--- config.mk ---
export PLATFORM = asap7
export DESIGN_NAME = video_timing_decoder
export DESIGN_NICKNAME = d
export VERILOG_FILES = /design/src/rtl/video_timing_decoder.sv
export SDC_FILE = /design/constraint.sdc
export NUM_CORES = 1
export LEC_CHECK = 0
export BUFFER_PORTS_ARGS = -buffer_cell BUFx2_ASAP7_75t_R
export CORE_ASPECT_RATIO = 0.8
export CORE_MARGIN = 1
export CORE_UTILIZATION = 40
export CORNER = TC
export DETAILED_ROUTE_END_ITERATION = 16
export PLACE_DENSITY = 0.63
export SYNTH_ARGS = -nofsm -noshare
export SYNTH_HDL_FRONTEND = slang
export SYNTH_SLANG_ARGS = --single-unit
export TNS_END_PERCENT = 20
--- constraint.sdc ---
# times in ps, capacitances in fF
create_clock -name pix_clk -period 445 [get_ports pix_clk]
set_input_delay 44.5 -clock pix_clk [delete_from_list [all_inputs] [get_ports pix_clk]]
set_output_delay 44.5 -clock pix_clk [all_outputs]
set_load 10 [all_outputs]
--- src/rtl/video_timing_decoder.sv ---
// Receiver for a pixel-rate hsync/vsync/de stream: recovers active-area
// coordinates, measures frame geometry and tracks lock / timing errors.
module video_timing_decoder #(
    parameter int CORDW       = 10,
    parameter bit HS_POL      = 1'b0,
    parameter bit VS_POL      = 1'b0,
    parameter int LOCK_FRAMES = 2,
    parameter int TIMEOUT_W   = 12
) (
    input  logic             pix_clk,
    input  logic             rst_pix_n,
    input  logic             hsync,
    input  logic             vsync,
    input  logic             de,
    output logic             out_de,
    output logic [CORDW-1:0] out_sx,
    output logic [CORDW-1:0] out_sy,
    output logic             frame_start,
    output logic [CORDW-1:0] h_total,
    output logic [CORDW-1:0] h_active,
    output logic [CORDW-1:0] v_total,
    output logic [CORDW-1:0] v_active,
    output logic             locked,
    output logic             timing_err,
    output logic [7:0]       err_cnt
);

    typedef enum logic [1:0] {SEARCH, MEASURE, VERIFY, LOCKED} state_t;

    localparam logic [CORDW-1:0]     CMAX  = '1;
    localparam logic [TIMEOUT_W-1:0] WMAX  = '1;
    localparam int                   MCW   = $clog2(LOCK_FRAMES + 1);
    localparam logic [MCW-1:0]       MLOCK = MCW'(LOCK_FRAMES);

    function automatic logic [CORDW-1:0] sat_inc(input logic [CORDW-1:0] v);
        return (v == CMAX) ? v : v + 1'b1;
    endfunction

    // Input samples, normalised so 1 always means "sync active"
    logic hs_q, vs_q, de_q;
    logic hs_p_q, vs_p_q, de_p_q;
    logic hs_lead, vs_lead, de_fall;

    always_ff @(posedge pix_clk or negedge rst_pix_n) begin
        if (!rst_pix_n) begin
            hs_q   <= 1'b0;
            vs_q   <= 1'b0;
            de_q   <= 1'b0;
            hs_p_q <= 1'b0;
            vs_p_q <= 1'b0;
            de_p_q <= 1'b0;
        end else begin
            hs_q   <= (hsync == HS_POL);
            vs_q   <= (vsync == VS_POL);
            de_q   <= de;
            hs_p_q <= hs_q;
            vs_p_q <= vs_q;
            de_p_q <= de_q;
        end
    end

    assign hs_lead = hs_q & ~hs_p_q;
    assign vs_lead = vs_q & ~vs_p_q;
    assign de_fall = ~de_q & de_p_q;

    logic             out_de_q, out_de_d;
    logic [CORDW-1:0] sx_q, sx_d, sy_q, sy_d;
    logic             fs_q;
    logic [CORDW-1:0] line_cnt_q, line_cnt_d, act_cnt_q, act_cnt_d;
    logic [CORDW-1:0] vline_q, vline_d, vact_q, vact_d;
    logic [CORDW-1:0] last_htot_q, last_htot_d, last_hact_q, last_hact_d;
    logic [CORDW-1:0] htot_q, htot_d, hact_q, hact_d, vtot_q, vtot_d, vacto_q, vacto_d;
    logic [CORDW-1:0] vtot_now, vact_now;
    logic [TIMEOUT_W-1:0] wd_q, wd_d;
    logic             line_has_de, line_bad, frame_bad, wd_fire;

    state_t           state_q, state_d;
    logic [MCW-1:0]   match_q, match_d, match_inc;
    logic             bad_q, bad_d, bad_now;
    logic             locked_q, locked_d;
    logic             err_q, err_d;
    logic [7:0]       err_cnt_q, err_cnt_d;
    logic             store;

    // Line closes on the hsync leading edge: the lead cycle itself starts the
    // next line, so the counters reload rather than clear.
    always_comb begin
        out_de_d    = de_q;
        sx_d        = '0;
        if (de_q)
            sx_d = de_p_q ? sat_inc(sx_q) : '0;
        sy_d        = sy_q;
        if (vs_lead)
            sy_d = '0;
        else if (de_fall)
            sy_d = sat_inc(sy_q);

        line_has_de = (act_cnt_q != '0);
        line_cnt_d  = hs_lead ? CORDW'(1) : sat_inc(line_cnt_q);
        act_cnt_d   = act_cnt_q;
        if (hs_lead)
            act_cnt_d = CORDW'(de_q);
        else if (de_q)
            act_cnt_d = sat_inc(act_cnt_q);

        // A line ending together with vsync belongs to the frame that ends
        vtot_now    = hs_lead ? sat_inc(vline_q) : vline_q;
        vact_now    = (hs_lead && line_has_de) ? sat_inc(vact_q) : vact_q;
        vline_d     = vs_lead ? '0 : vtot_now;
        vact_d      = vs_lead ? '0 : vact_now;

        last_htot_d = hs_lead ? line_cnt_q : last_htot_q;
        last_hact_d = (hs_lead && line_has_de) ? act_cnt_q : last_hact_q;

        // Blanking lines carry no de, so only their total is compared
        line_bad    = hs_lead && ((line_cnt_q != htot_q) || (line_cnt_q == CMAX) ||
                      (line_has_de && ((act_cnt_q != hact_q) || (act_cnt_q == CMAX))));
        frame_bad   = (vtot_now != vtot_q) || (vact_now != vacto_q) ||
                      (vtot_now == CMAX) || (vact_now == CMAX);

        wd_d        = hs_lead ? '0 : ((wd_q == WMAX) ? wd_q : wd_q + 1'b1);
        wd_fire     = (state_q != SEARCH) && (wd_q == WMAX);
    end

    assign match_inc = match_q + 1'b1;

    always_comb begin
        state_d  = state_q;
        match_d  = match_q;
        bad_d    = bad_q;
        locked_d = locked_q;
        err_d    = 1'b0;
        store    = 1'b0;
        bad_now  = bad_q | line_bad;
        case (state_q)
            SEARCH: begin
                bad_d = 1'b0;
                if (vs_lead)
                    state_d = MEASURE;
            end
            MEASURE: begin
                if (vs_lead) begin
                    store   = 1'b1;
                    match_d = '0;
                    bad_d   = 1'b0;
                    state_d = VERIFY;
                end
            end
            VERIFY, LOCKED: begin
                // One error pulse per bad frame; the frame is then thrown away
                if (line_bad && !bad_q) begin
                    err_d    = 1'b1;
                    locked_d = 1'b0;
                end
                if (line_bad)
                    bad_d = 1'b1;
                if (vs_lead) begin
                    if (bad_now) begin
                        state_d  = MEASURE;
                        bad_d    = 1'b0;
                        locked_d = 1'b0;
                    end else if (frame_bad) begin
                        err_d    = 1'b1;
                        locked_d = 1'b0;
                        state_d  = MEASURE;
                        bad_d    = 1'b0;
                    end else if (state_q == VERIFY) begin
                        match_d = match_inc;
                        if (match_inc >= MLOCK) begin
                            state_d  = LOCKED;
                            locked_d = 1'b1;
                        end
                    end
                end
            end
            default: state_d = SEARCH;
        endcase
        if (wd_fire) begin
            err_d    = 1'b1;
            locked_d = 1'b0;
            bad_d    = 1'b0;
            state_d  = SEARCH;
        end
    end

    always_comb begin
        err_cnt_d = (err_d && (err_cnt_q != 8'hFF)) ? err_cnt_q + 8'd1 : err_cnt_q;
        htot_d    = store ? last_htot_d : htot_q;
        hact_d    = store ? last_hact_d : hact_q;
        vtot_d    = store ? vtot_now    : vtot_q;
        vacto_d   = store ? vact_now    : vacto_q;
    end

    always_ff @(posedge pix_clk or negedge rst_pix_n) begin
        if (!rst_pix_n) begin
            out_de_q    <= 1'b0;
            sx_q        <= '0;
            sy_q        <= '0;
            fs_q        <= 1'b0;
            line_cnt_q  <= '0;
            act_cnt_q   <= '0;
            vline_q     <= '0;
            vact_q      <= '0;
            last_htot_q <= '0;
            last_hact_q <= '0;
            htot_q      <= '0;
            hact_q      <= '0;
            vtot_q      <= '0;
            vacto_q     <= '0;
            wd_q        <= '0;
            state_q     <= SEARCH;
            match_q     <= '0;
            bad_q       <= 1'b0;
            locked_q    <= 1'b0;
            err_q       <= 1'b0;
            err_cnt_q   <= '0;
        end else begin
            out_de_q    <= out_de_d;
            sx_q        <= sx_d;
            sy_q        <= sy_d;
            fs_q        <= vs_lead;
            line_cnt_q  <= line_cnt_d;
            act_cnt_q   <= act_cnt_d;
            vline_q     <= vline_d;
            vact_q      <= vact_d;
            last_htot_q <= last_htot_d;
            last_hact_q <= last_hact_d;
            htot_q      <= htot_d;
            hact_q      <= hact_d;
            vtot_q      <= vtot_d;
            vacto_q     <= vacto_d;
            wd_q        <= wd_d;
            state_q     <= state_d;
            match_q     <= match_d;
            bad_q       <= bad_d;
            locked_q    <= locked_d;
            err_q       <= err_d;
            err_cnt_q   <= err_cnt_d;
        end
    end

    assign out_de      = out_de_q;
    assign out_sx      = sx_q;
    assign out_sy      = sy_q;
    assign frame_start = fs_q;
    assign h_total     = htot_q;
    assign h_active    = hact_q;
    assign v_total     = vtot_q;
    assign v_active    = vacto_q;
    assign locked      = locked_q;
    assign timing_err  = err_q;
    assign err_cnt     = err_cnt_q;

endmodule

==> run_results.csv, run 1 <==
group,metric,value,unit
timing,hold_viol_final,0,
critical_path,path_common_cell,"OR5x1",
critical_path,cp.arrival,535,ps
floorplan,fp-row-count,57,
place,gp_congestion,0.576,
critical_path,cp.required,509,ps
floorplan,die_y,17.7,µm
final_layout,area_delta_synth_final,23.3,%
final_layout,antennaDiodeCount,0,
drt,num_vias,9067,
place,hpwl,1930,µm
floorplan,die-area,383,µm²
critical_path,max_stage_delay,62,ps
logic_synthesis,synth-compound-area-share,14.6,%
logic_synthesis,ys.flop_type,"DFFASRHQNx1",
floorplan,initial_core_util,40.9,%
clock_network,cts_tree,"built",
flow_run,drv_cap,0,
timing,fin_crit_sh,106,%
drt,dr_wl_m3,1190,µm
timing,final.min_clock_period,472,ps
logic_synthesis,yosys.area_share.xor_xnor,6.18,%
logic_synthesis,ys_seq_elements,154,
final_layout,largest_register_ffs,12,
global_routing,first_global_vias,8065,
critical_path,worstSetupPathType,"flip-flop to flip-flop",
logic_synthesis,netlist_top_cells_area,"DFFASRHQNx1 (47%), AND2x2 (4.8%), AND3x1 (4.0%)",
drt,first_iter_violations,189,
final_layout,drive_above_1_share,34.4,%
drt,wirelength,2610,µm
drt,wl_m2,1140,µm
logic_synthesis,ys_warn_count,1,
global_routing,grt_max_degree,107,
timing,max-slew-margin-rel,23.6,%
pwr,p_per_area,10100,nW/µm²
drt,route.m4.wl,235,µm
logic_synthesis,synthArstFlopShare,100,%
pwr,p_leak,119,nW
critical_path,crit_slowest_cell,"DFFASRHQNx1",
timing,final-setup-viol-count,13,
place,portBuffers,76,
critical_path,endpoint_kind,"flip-flop",
logic_synthesis,synthCells,849,
logic_synthesis,synth_area,123,µm²
timing,finalMaxSlewViolations,0,
floorplan,dieWidth,21.6,µm
final_layout,design_area,152,µm²
logic_synthesis,ys_seq_area_share,47.3,%
drt,wl_per_cell,1.99,µm
global_routing,grt_first_pass_wirelength,4150,µm
timing,fin_ws,-26.8,ps
drt,drc_errors,0,
logic_synthesis,ys_types,36,
critical_path,start_kind,"flip-flop",
logic_synthesis,netlist.area_leader.share,47.3,%
timing,rsz0062_at_grt,"true",
place,place_ws,-40.1,ps
logic_synthesis,synth-simple-area-share,25.5,%
clock_network,clkTransAtPathRegs,19,ps
critical_path,reg2reg_depth,11,
critical_path,setup.worst_path.start,"vline_q[1]",
hold_path,hold_class,"input port to async pin",
logic_synthesis,avgSynthCellArea,0.145,µm²
critical_path,cp_max_fo,4,
global_routing,grtUsageTotal,8.46,%
logic_synthesis,yosys.area_share.adder,0,%
drt,antenna_left,0,
pwr,ir_drop,0.00314,V
place,place_area,145,µm²
floorplan,coreArea,302,µm²
clock_network,numCtsBuffers,17,
clock_network,cts_root_buf,"BUFx4",
outcome,status,"complete, but fails checks",
final_layout,largest-register,"wd_q",
final_layout,multi_input_area,57.1,µm²
clock_network,clock_path_buffers,2,
timing,fmax,2.12,GHz
clock_network,htreeDepth,4,
final_layout,utilization,50.4,%
logic_synthesis,synth_top_area_cell,"DFFASRHQNx1",
timing,worstMarginPinSlew,244,ps
clock_network,cts.sinks,154,
floorplan,ioPinCount,77,
clock_network,post_cts_resized,0,
critical_path,rr_startpoint,"vline_q[1]",
logic_synthesis,synth_comb_area_leader,"simple AND/OR/NAND/NOR gates",
final_layout,fillCellCount,1690,
critical_path,crit_chain,"BUFx3 > OR5x1 > OA211x2 > AOI22x1 > XNOR2x2 > OR4x1 > OR5x1 > OR5x1 > OR3x1 > AO21x1 > AOI21x1",
outcome,violations,"setup timing",
drt,via_per_inst,6.92,
clock_network,clkLatencyLatePin,87,ps
final_layout,nets,1189,
drt,drt_pass1_iterations,4,
global_routing,grt_overflow,0,
timing,fin_skew,6.44,ps
final_layout,seq_area,58.4,µm²
## where the power goes
| group | leakage (nW) | internal, mW | switching, mW |
|---|---|---|---|
| logic | 87.5 | 0.279 | 0.421 |
| registers | 24.3 | 0.417 | 0.0658 |
| clock network | 6.90 | 0.188 | 0.173 |
| total | 119 | 0.884 | 0.660 |
## layer usage
metal / track usage, % / vias to the layer above
M6: 0 / 0
M7: 0 / -
M4: 2.40 / 72
M1: - / 3376
M2: 22.7 / 5129
M3: 14.9 / 488
M5: 2.05 / 2
## cell usage in the layout, fill, tap and decap left out, types with 5 or more instances in the layout
cell	synthesis	final
AO32x1	5	5
NOR3x1	7	7
OR2x2	24	24
INVx1	105	105
XNOR2x2	20	20
AOI21x1	25	25
TIEHIx1	1	154
AND2x2	68	68
OR4x1	31	31
BUFx10	0	17
DFFASRHQNx1	154	154
XOR2x2	21	21
NOR2x1	29	29
OA211x2	9	9
AO21x1	52	52
OR3x1	44	44
AND4x1	12	12
XNOR2x1	6	6
OAI22x1	5	5
BUFx2	35	88
OAI21x1	19	19
BUFx3	2	111
OA21x2	27	27
OR5x1	9	9
AND3x1	57	57
NAND2x1	47	47
AND5x1	8	8
## Yosys cell counts, types with 12 or more instances
cell,instances
AND2x2,68
AND3x1,57
AND4x1,12
AO21x1,52
AOI21x1,25
BUFx2,35
DFFASRHQNx1,154
INVx1,105
NAND2x1,47
NOR2x1,29
OA21x2,27
OAI21x1,19
OR2x2,24
OR3x1,44
OR4x1,31
XNOR2x2,20
XOR2x2,21
## logic make-up (layout without fill, tap and decap cells)
family / after synthesis / in the layout
AOI/OAI and AO/OA: 162 / 162
buffers and inverters: 146 / 341
other: 1 / 154
xor gates and xnor gates: 47 / 47
DFF: 154 / 154
and+or+nand+nor: 339 / 339
## timing repair
item,CTS,global route
hold buffers,12,0
setup buffers,8,3
pin swaps,10,11
hold endpoints to repair,43,0
setup endpoints to repair,13,14
## through the flow
stage	instances	total power [mW]	setup TNS, ps	hold WS, ps
2_1_floorplan	1002	1.04	-350	23.3
3_3_place_gp	1256	1.18	-318	50.9
3_5_place_dp	1256	1.18	-393	51.5
4_1_cts	1308	1.55	-296	4.27
5_1_grt	1311	1.59	-411	2.66
6_report	1311	1.54	-254	7.03
## path summary, 6_finish.rpt
| path | slack [ps] | endpoint |
|---|---|---|
| min in group pix_clk | 11 | hs_q |
| max in group asynchronous | 340 | state_q[0] |
| hold / removal | 7 | err_cnt[4] |
| hold reg to reg | 51 | vs_p_q |
| setup / recovery | -27 | state_q[1] |
| setup reg to reg | -27 | state_q[1] |
## worst max-delay path, delay by kind of cell (launching register included)
| family | cells | cell delay [ps] |
|---|---|---|
| buffers and inverters | 1 | 24 |
| AOI/OAI and AO/OA | 4 | 105 |
| xor gates and xnor gates | 1 | 40 |
| DFF | 1 | 62 |
| and+or+nand+nor | 5 | 218 |
## cell type report
cell class / count / share of cell area, %
tie: 154 / 4.43
inverter: 105 / 3.02
timing repair buffer: 204 / 11.1
tap: 114 / 2.18
clock inverter: 12 / 0.862
multi-input combinational: 548 / 37.5
clock buffer: 20 / 2.49
sequential: 154 / 38.4
Power figures use the tool's default switching activity.
==> run 2: changes to the inputs <==
--- a/config.mk
+++ b/config.mk
@@ -12,6 +12,7 @@
 export CORNER = TC
 export DETAILED_ROUTE_END_ITERATION = 16
 export PLACE_DENSITY = 0.63
+export SKIP_CTS_REPAIR_TIMING = 1
 export SYNTH_ARGS = -nofsm -noshare
 export SYNTH_HDL_FRONTEND = slang
 export SYNTH_SLANG_ARGS = --single-unit
==> run 2 against run 1 <==
- the flow still finishes with violations (setup timing)
- worst hold slack lost 0.35 ps
- utilization shrank 0.12 points
- maximum frequency shrank 1.3%
- final area shrank 0.23%
- via count grew 0.14%
- cell count shrank 0.31%
==> run_results.csv, run 2 (synthesis gave the netlist of run 1 again) <==
group,metric,value,unit
pwr,total_power,1.54,mW
pwr,p_sw,0.659,mW
flow_run,drv_cap,0,
global_routing,top_usage_layer,"M2",
clock_network,clkLatencyLatePin,87,ps
place,place_ws,-40.1,ps
drt,wirelength,2610,µm
outcome,status,"complete, but fails checks",
timing,fmax,2.09,GHz
timing,finalMaxSlewViolations,0,
floorplan,dieWidth,21.6,µm
final_layout,largest_register_ffs,12,
pwr,ir_drop,0.00314,V
timing,fin_skew,6.20,ps
final_layout,largest-register,"wd_q",
critical_path,path_buf_inv,1,
final_layout,multi_input_area,57.1,µm²
global_routing,grt_use_m2,22.6,%
critical_path,cp_max_fo,9,
clock_network,cts_tree,"built",
drt,wl_m2,1130,µm
timing,hold_ws,6.68,ps
clock_network,numCtsBuffers,17,
pwr,power_frac_clock,23.4,%
final_layout,utilization,50.3,%
clock_network,cts_root_buf,"BUFx4",
floorplan,initial_core_util,40.9,%
global_routing,grt_overflow,0,
final_layout,final_cell_mix,"DFFASRHQNx1 (154), TIEHIx1 (154), BUFx3 (107)",
drt,drc_errors,0,
drt,num_vias,9080,
drt,wl_per_cell,2.00,µm
timing,worstMarginPinSlew,239,ps
final_layout,area_delta_synth_final,23.0,%
global_routing,first_global_vias,7998,
timing,final-setup-viol-count,13,
critical_path,rrSetupSlack,-33,ps
floorplan,die_y,17.7,µm
pwr,combPwrFrac,45.2,%
floorplan,coreArea,302,µm²
critical_path,crit_chain,"OR4x1 > OR4x1 > BUFx3 > OAI22x1 > AND5x1 > AND5x1 > OR4x1 > OR5x1 > OA21x2 > AND4x1 > XNOR2x1",
timing,final.min_clock_period,478,ps
clock_network,htreeDepth,4,
drt,antenna_left,0,
pwr,p_seq_share,31.3,%
timing,setup_tns,-358,ps
place,dpl.cell_count,1256,
floorplan,ioPinCount,77,
critical_path,start_kind,"flip-flop",
critical_path,worstSetupPathType,"flip-flop to flip-flop",
pwr,p_sw_share,42.7,%
clock_network,cts.sinks,154,
final_layout,design_area,152,µm²
place,place_area,145,µm²
critical_path,cpLargestDelayFamily,"simple AND/OR/NAND/NOR gates",
place,gp_congestion,0.576,
floorplan,die-area,383,µm²
timing,hold_viol_final,0,
global_routing,grtUsagem4,2.41,%
drt,first_iter_violations,189,
critical_path,cp.arrival,544,ps
clock_network,clock_path_buffers,2,
timing,rsz0062_at_grt,"true",
final_layout,drive_above_1_share,34.2,%
pwr,p_int,0.882,mW
outcome,violations,"setup timing",
final_layout,seq_area,58.4,µm²
drt,route.m4.wl,245,µm
final_layout,nets,1185,
drt,dr_wl_m3,1180,µm
global_routing,use_m3,14.8,%
clock_network,clkTransAtPathRegs,19,ps
global_routing,grtUsageTotal,8.41,%
drt,drt_pass1_iterations,4,
hold_path,hold_class,"input port to async pin",
critical_path,crit_slowest_cell,"DFFASRHQNx1",
final_layout,fillCellCount,1683,
pwr,p_per_area,10200,nW/µm²
critical_path,endpoint_kind,"flip-flop",
place,portBuffers,76,
global_routing,grt_first_pass_wirelength,4120,µm
global_routing,grt_max_degree,107,
final_layout,antennaDiodeCount,0,
pwr,p_leak,118,nW
floorplan,fp-row-count,57,
critical_path,path_common_cell,"OR4x1",
drt,via_per_inst,6.95,
critical_path,cp.required,511,ps
final_layout,fin_cells,1307,
timing,max-slew-margin-rel,25.2,%
critical_path,max_stage_delay,68,ps
place,hpwl,1930,µm
timing,fin_crit_sh,107,%
timing,fin_ws,-33.1,ps
run 2: per-layer routing:
layer	share of wire [%]	vias to the layer above
M3	45	521
M4	9.4	70
M1	-	3368
M2	43	5118
M7	0	-
M5	2.1	3
M6	0.077	0
run 2: final timing paths:
path                            start         end  depth (start not counted)
max in group asynchronous   rst_pix_n  state_q[0]                          4
setup / recovery           vline_q[0]  err_cnt[3]                         11
hold reg to reg                  vs_q      vs_p_q                          1
setup reg to reg           vline_q[0]  err_cnt[3]                         11
hold / removal              rst_pix_n  err_cnt[6]                          4
min in group pix_clk            hsync        hs_q                          5
run 2: final cells by class:
type                       count  area share (%)
clock buffer                  20            2.50
clock inverter                12           0.864
inverter                     105            3.02
multi-input combinational    548            37.6
sequential                   154            38.4
tap                          114            2.19
tie                          154            4.44
timing repair buffer         200            10.9
run 2: power by group through the flow:
stage / combinational [mW] / clock, mW / sequential [mW]
finish: 0.697 / 0.361 / 0.483
global route: 0.724 / 0.378 / 0.488
CTS: 0.695 / 0.366 / 0.483
detailed placement: 0.694 / 0 / 0.490
global placement: 0.691 / 0 / 0.490
floorplan: 0.566 / 0 / 0.478
run 2: worst min-delay path, stage by stage:
cell and delay, ps:
BUFx2 13, BUFx2 15, BUFx4 24, BUFx3 26
==> run 3: changes to the inputs <==
--- a/config.mk
+++ b/config.mk
@@ -8,11 +8,12 @@
 export BUFFER_PORTS_ARGS = -buffer_cell BUFx2_ASAP7_75t_R
 export CORE_ASPECT_RATIO = 0.8
 export CORE_MARGIN = 1
-export CORE_UTILIZATION = 40
+export CORE_UTILIZATION = 35
 export CORNER = TC
 export DETAILED_ROUTE_END_ITERATION = 16
-export PLACE_DENSITY = 0.63
+export PLACE_DENSITY = 0.57
 export SKIP_CTS_REPAIR_TIMING = 1
+export SLEW_MARGIN = 20
 export SYNTH_ARGS = -nofsm -noshare
 export SYNTH_HDL_FRONTEND = slang
 export SYNTH_SLANG_ARGS = --single-unit
==> run 3 against run 2 <==
- the run still ends with setup timing unresolved
- via count shrank 1.0%
- flip-flop and latch count is the same
- highest routed layer unchanged
- sequential share of layout area is essentially flat
- global-route usage shrank 0.74 points
- cell count is essentially flat
==> run_results.csv, run 3 (synthesis gave the netlist of run 1 again) <==
group,metric,value,unit
pwr,p_seq_share,30.8,%
clock_network,clock_path_buffers,2,
drt,num_vias,8989,
hold_path,hold_class,"input port to async pin",
global_routing,first_global_vias,7998,
drt,via_per_inst,6.87,
timing,setup_tns,-311,ps
critical_path,cp.arrival,544,ps
pwr,power_frac_clock,24.4,%
flow_run,drv_cap,0,
timing,worstMarginPinSlew,130,ps
pwr,combPwrFrac,44.8,%
final_layout,largest-register,"wd_q",
timing,rsz0062_at_grt,"true",
final_layout,design_area,152,µm²
critical_path,endpoint_kind,"flip-flop",
pwr,p_sw,0.658,mW
clock_network,cts.sinks,154,
pwr,ir_drop,0.00481,V
global_routing,grt_max_degree,63,
clock_network,htreeDepth,4,
timing,final.min_clock_period,477,ps
place,place_ws,-36.3,ps
final_layout,nets,1178,
drt,drc_errors,0,
place,gp_congestion,0.584,
critical_path,cp_max_fo,10,
global_routing,grtUsageTotal,7.68,%
floorplan,dieWidth,23.0,µm
clock_network,numCtsBuffers,17,
drt,drt_pass1_iterations,4,
timing,fin_crit_sh,107,%
place,portBuffers,76,
place,hpwl,1990,µm
timing,finalMaxSlewViolations,0,
timing,fmax,2.10,GHz
critical_path,cp.required,512,ps
clock_network,cts_root_buf,"BUFx4",
global_routing,grt_first_pass_wirelength,4220,µm
final_layout,drive_above_1_share,34.1,%
place,place_area,145,µm²
drt,wl_per_cell,2.07,µm
final_layout,final_cell_mix,"DFFASRHQNx1 (154), TIEHIx1 (154), INVx1 (105)",
floorplan,initial_core_util,35.8,%
drt,first_iter_violations,235,
pwr,p_int,0.904,mW
drt,antenna_left,0,
final_layout,largest_register_ffs,12,
timing,final-setup-viol-count,13,
final_layout,antennaDiodeCount,0,
critical_path,start_kind,"flip-flop",
pwr,p_per_area,10300,nW/µm²
floorplan,die-area,432,µm²
final_layout,area_delta_synth_final,23.0,%
clock_network,clkTransAtPathRegs,17,ps
place,dpl.cell_count,1263,
outcome,status,"complete, but fails checks",
floorplan,fp-row-count,61,
global_routing,grt_overflow,0,
clock_network,cts_tree,"built",
timing,hold_viol_final,0,
outcome,violations,"setup timing",
floorplan,coreArea,345,µm²
timing,hold_ws,4.68,ps
floorplan,ioPinCount,77,
pwr,p_sw_share,42.1,%
floorplan,die_y,18.8,µm
final_layout,fin_cells,1308,
clock_network,clkLatencyLatePin,92,ps
critical_path,worstSetupPathType,"flip-flop to flip-flop",
timing,fin_ws,-32.0,ps
drt,wirelength,2710,µm
pwr,total_power,1.56,mW
final_layout,utilization,44.0,%
timing,fin_skew,10.8,ps
pwr,p_leak,118,nW
timing,max-slew-margin-rel,59.2,%
run 3: changes by cell type in the layout (fill, tap and decap cells not counted), sizes merged:
cell	change
BUF	-5
CKINVDC	-1
INV	-1
run 3: area by class of cell:
class	count	area, µm²
flip-flops and latches	154	58.4
clock inverters	10	0.991
multi-input cells	548	57.3
fillers	1793	193
inverters	105	4.59
clock buffers	22	4.23
well taps	122	3.56
repair buffers	193	16.0
tie cells	154	6.74
run 3: path summary, 6_finish.rpt:
path | from | end | slack [ps] | depth (start not counted)
min in group pix_clk | vsync | vs_q | 9 | 5
hold / removal | rst_pix_n | de_q | 5 | 3
setup reg to reg | vline_q[0] | err_cnt[5] | -32 | 11
max in group asynchronous | rst_pix_n | timing_err | 340 | 4
hold reg to reg | vs_q | vs_p_q | 49 | 1
setup / recovery | vline_q[0] | err_cnt[5] | -32 | 11
run 3: power groups by stage:
stage / clock network (mW) / registers, mW / logic, mW
after global placement: 0 / 0.489 / 0.699
after CTS: 0.387 / 0.483 / 0.702
after global routing: 0.400 / 0.488 / 0.730
final: 0.381 / 0.482 / 0.699
after floorplan: 0 / 0.478 / 0.566
after detailed placement: 0 / 0.489 / 0.700
run 3: critical path, cell delays in order (launching register included):
cell	delay, ps
DFFASRHQNx1	70
OR4x1	46
OR4x1	49
BUFx6f	27
OAI22x1	22
AND5x1	43
AND5x1	48
OR4x1	19
OR5x1	25
OA21x2	40
AND4x1	41
XNOR2x1	23
run 3: metal layers:
metal	track usage [%]	routed length, µm	up-vias
M7	0	0	-
M6	0	3	0
M5	1.71	53	2
M4	2.76	249	66
M3	13.7	1210	465
M2	19.8	1200	5100
M1	-	-	3356
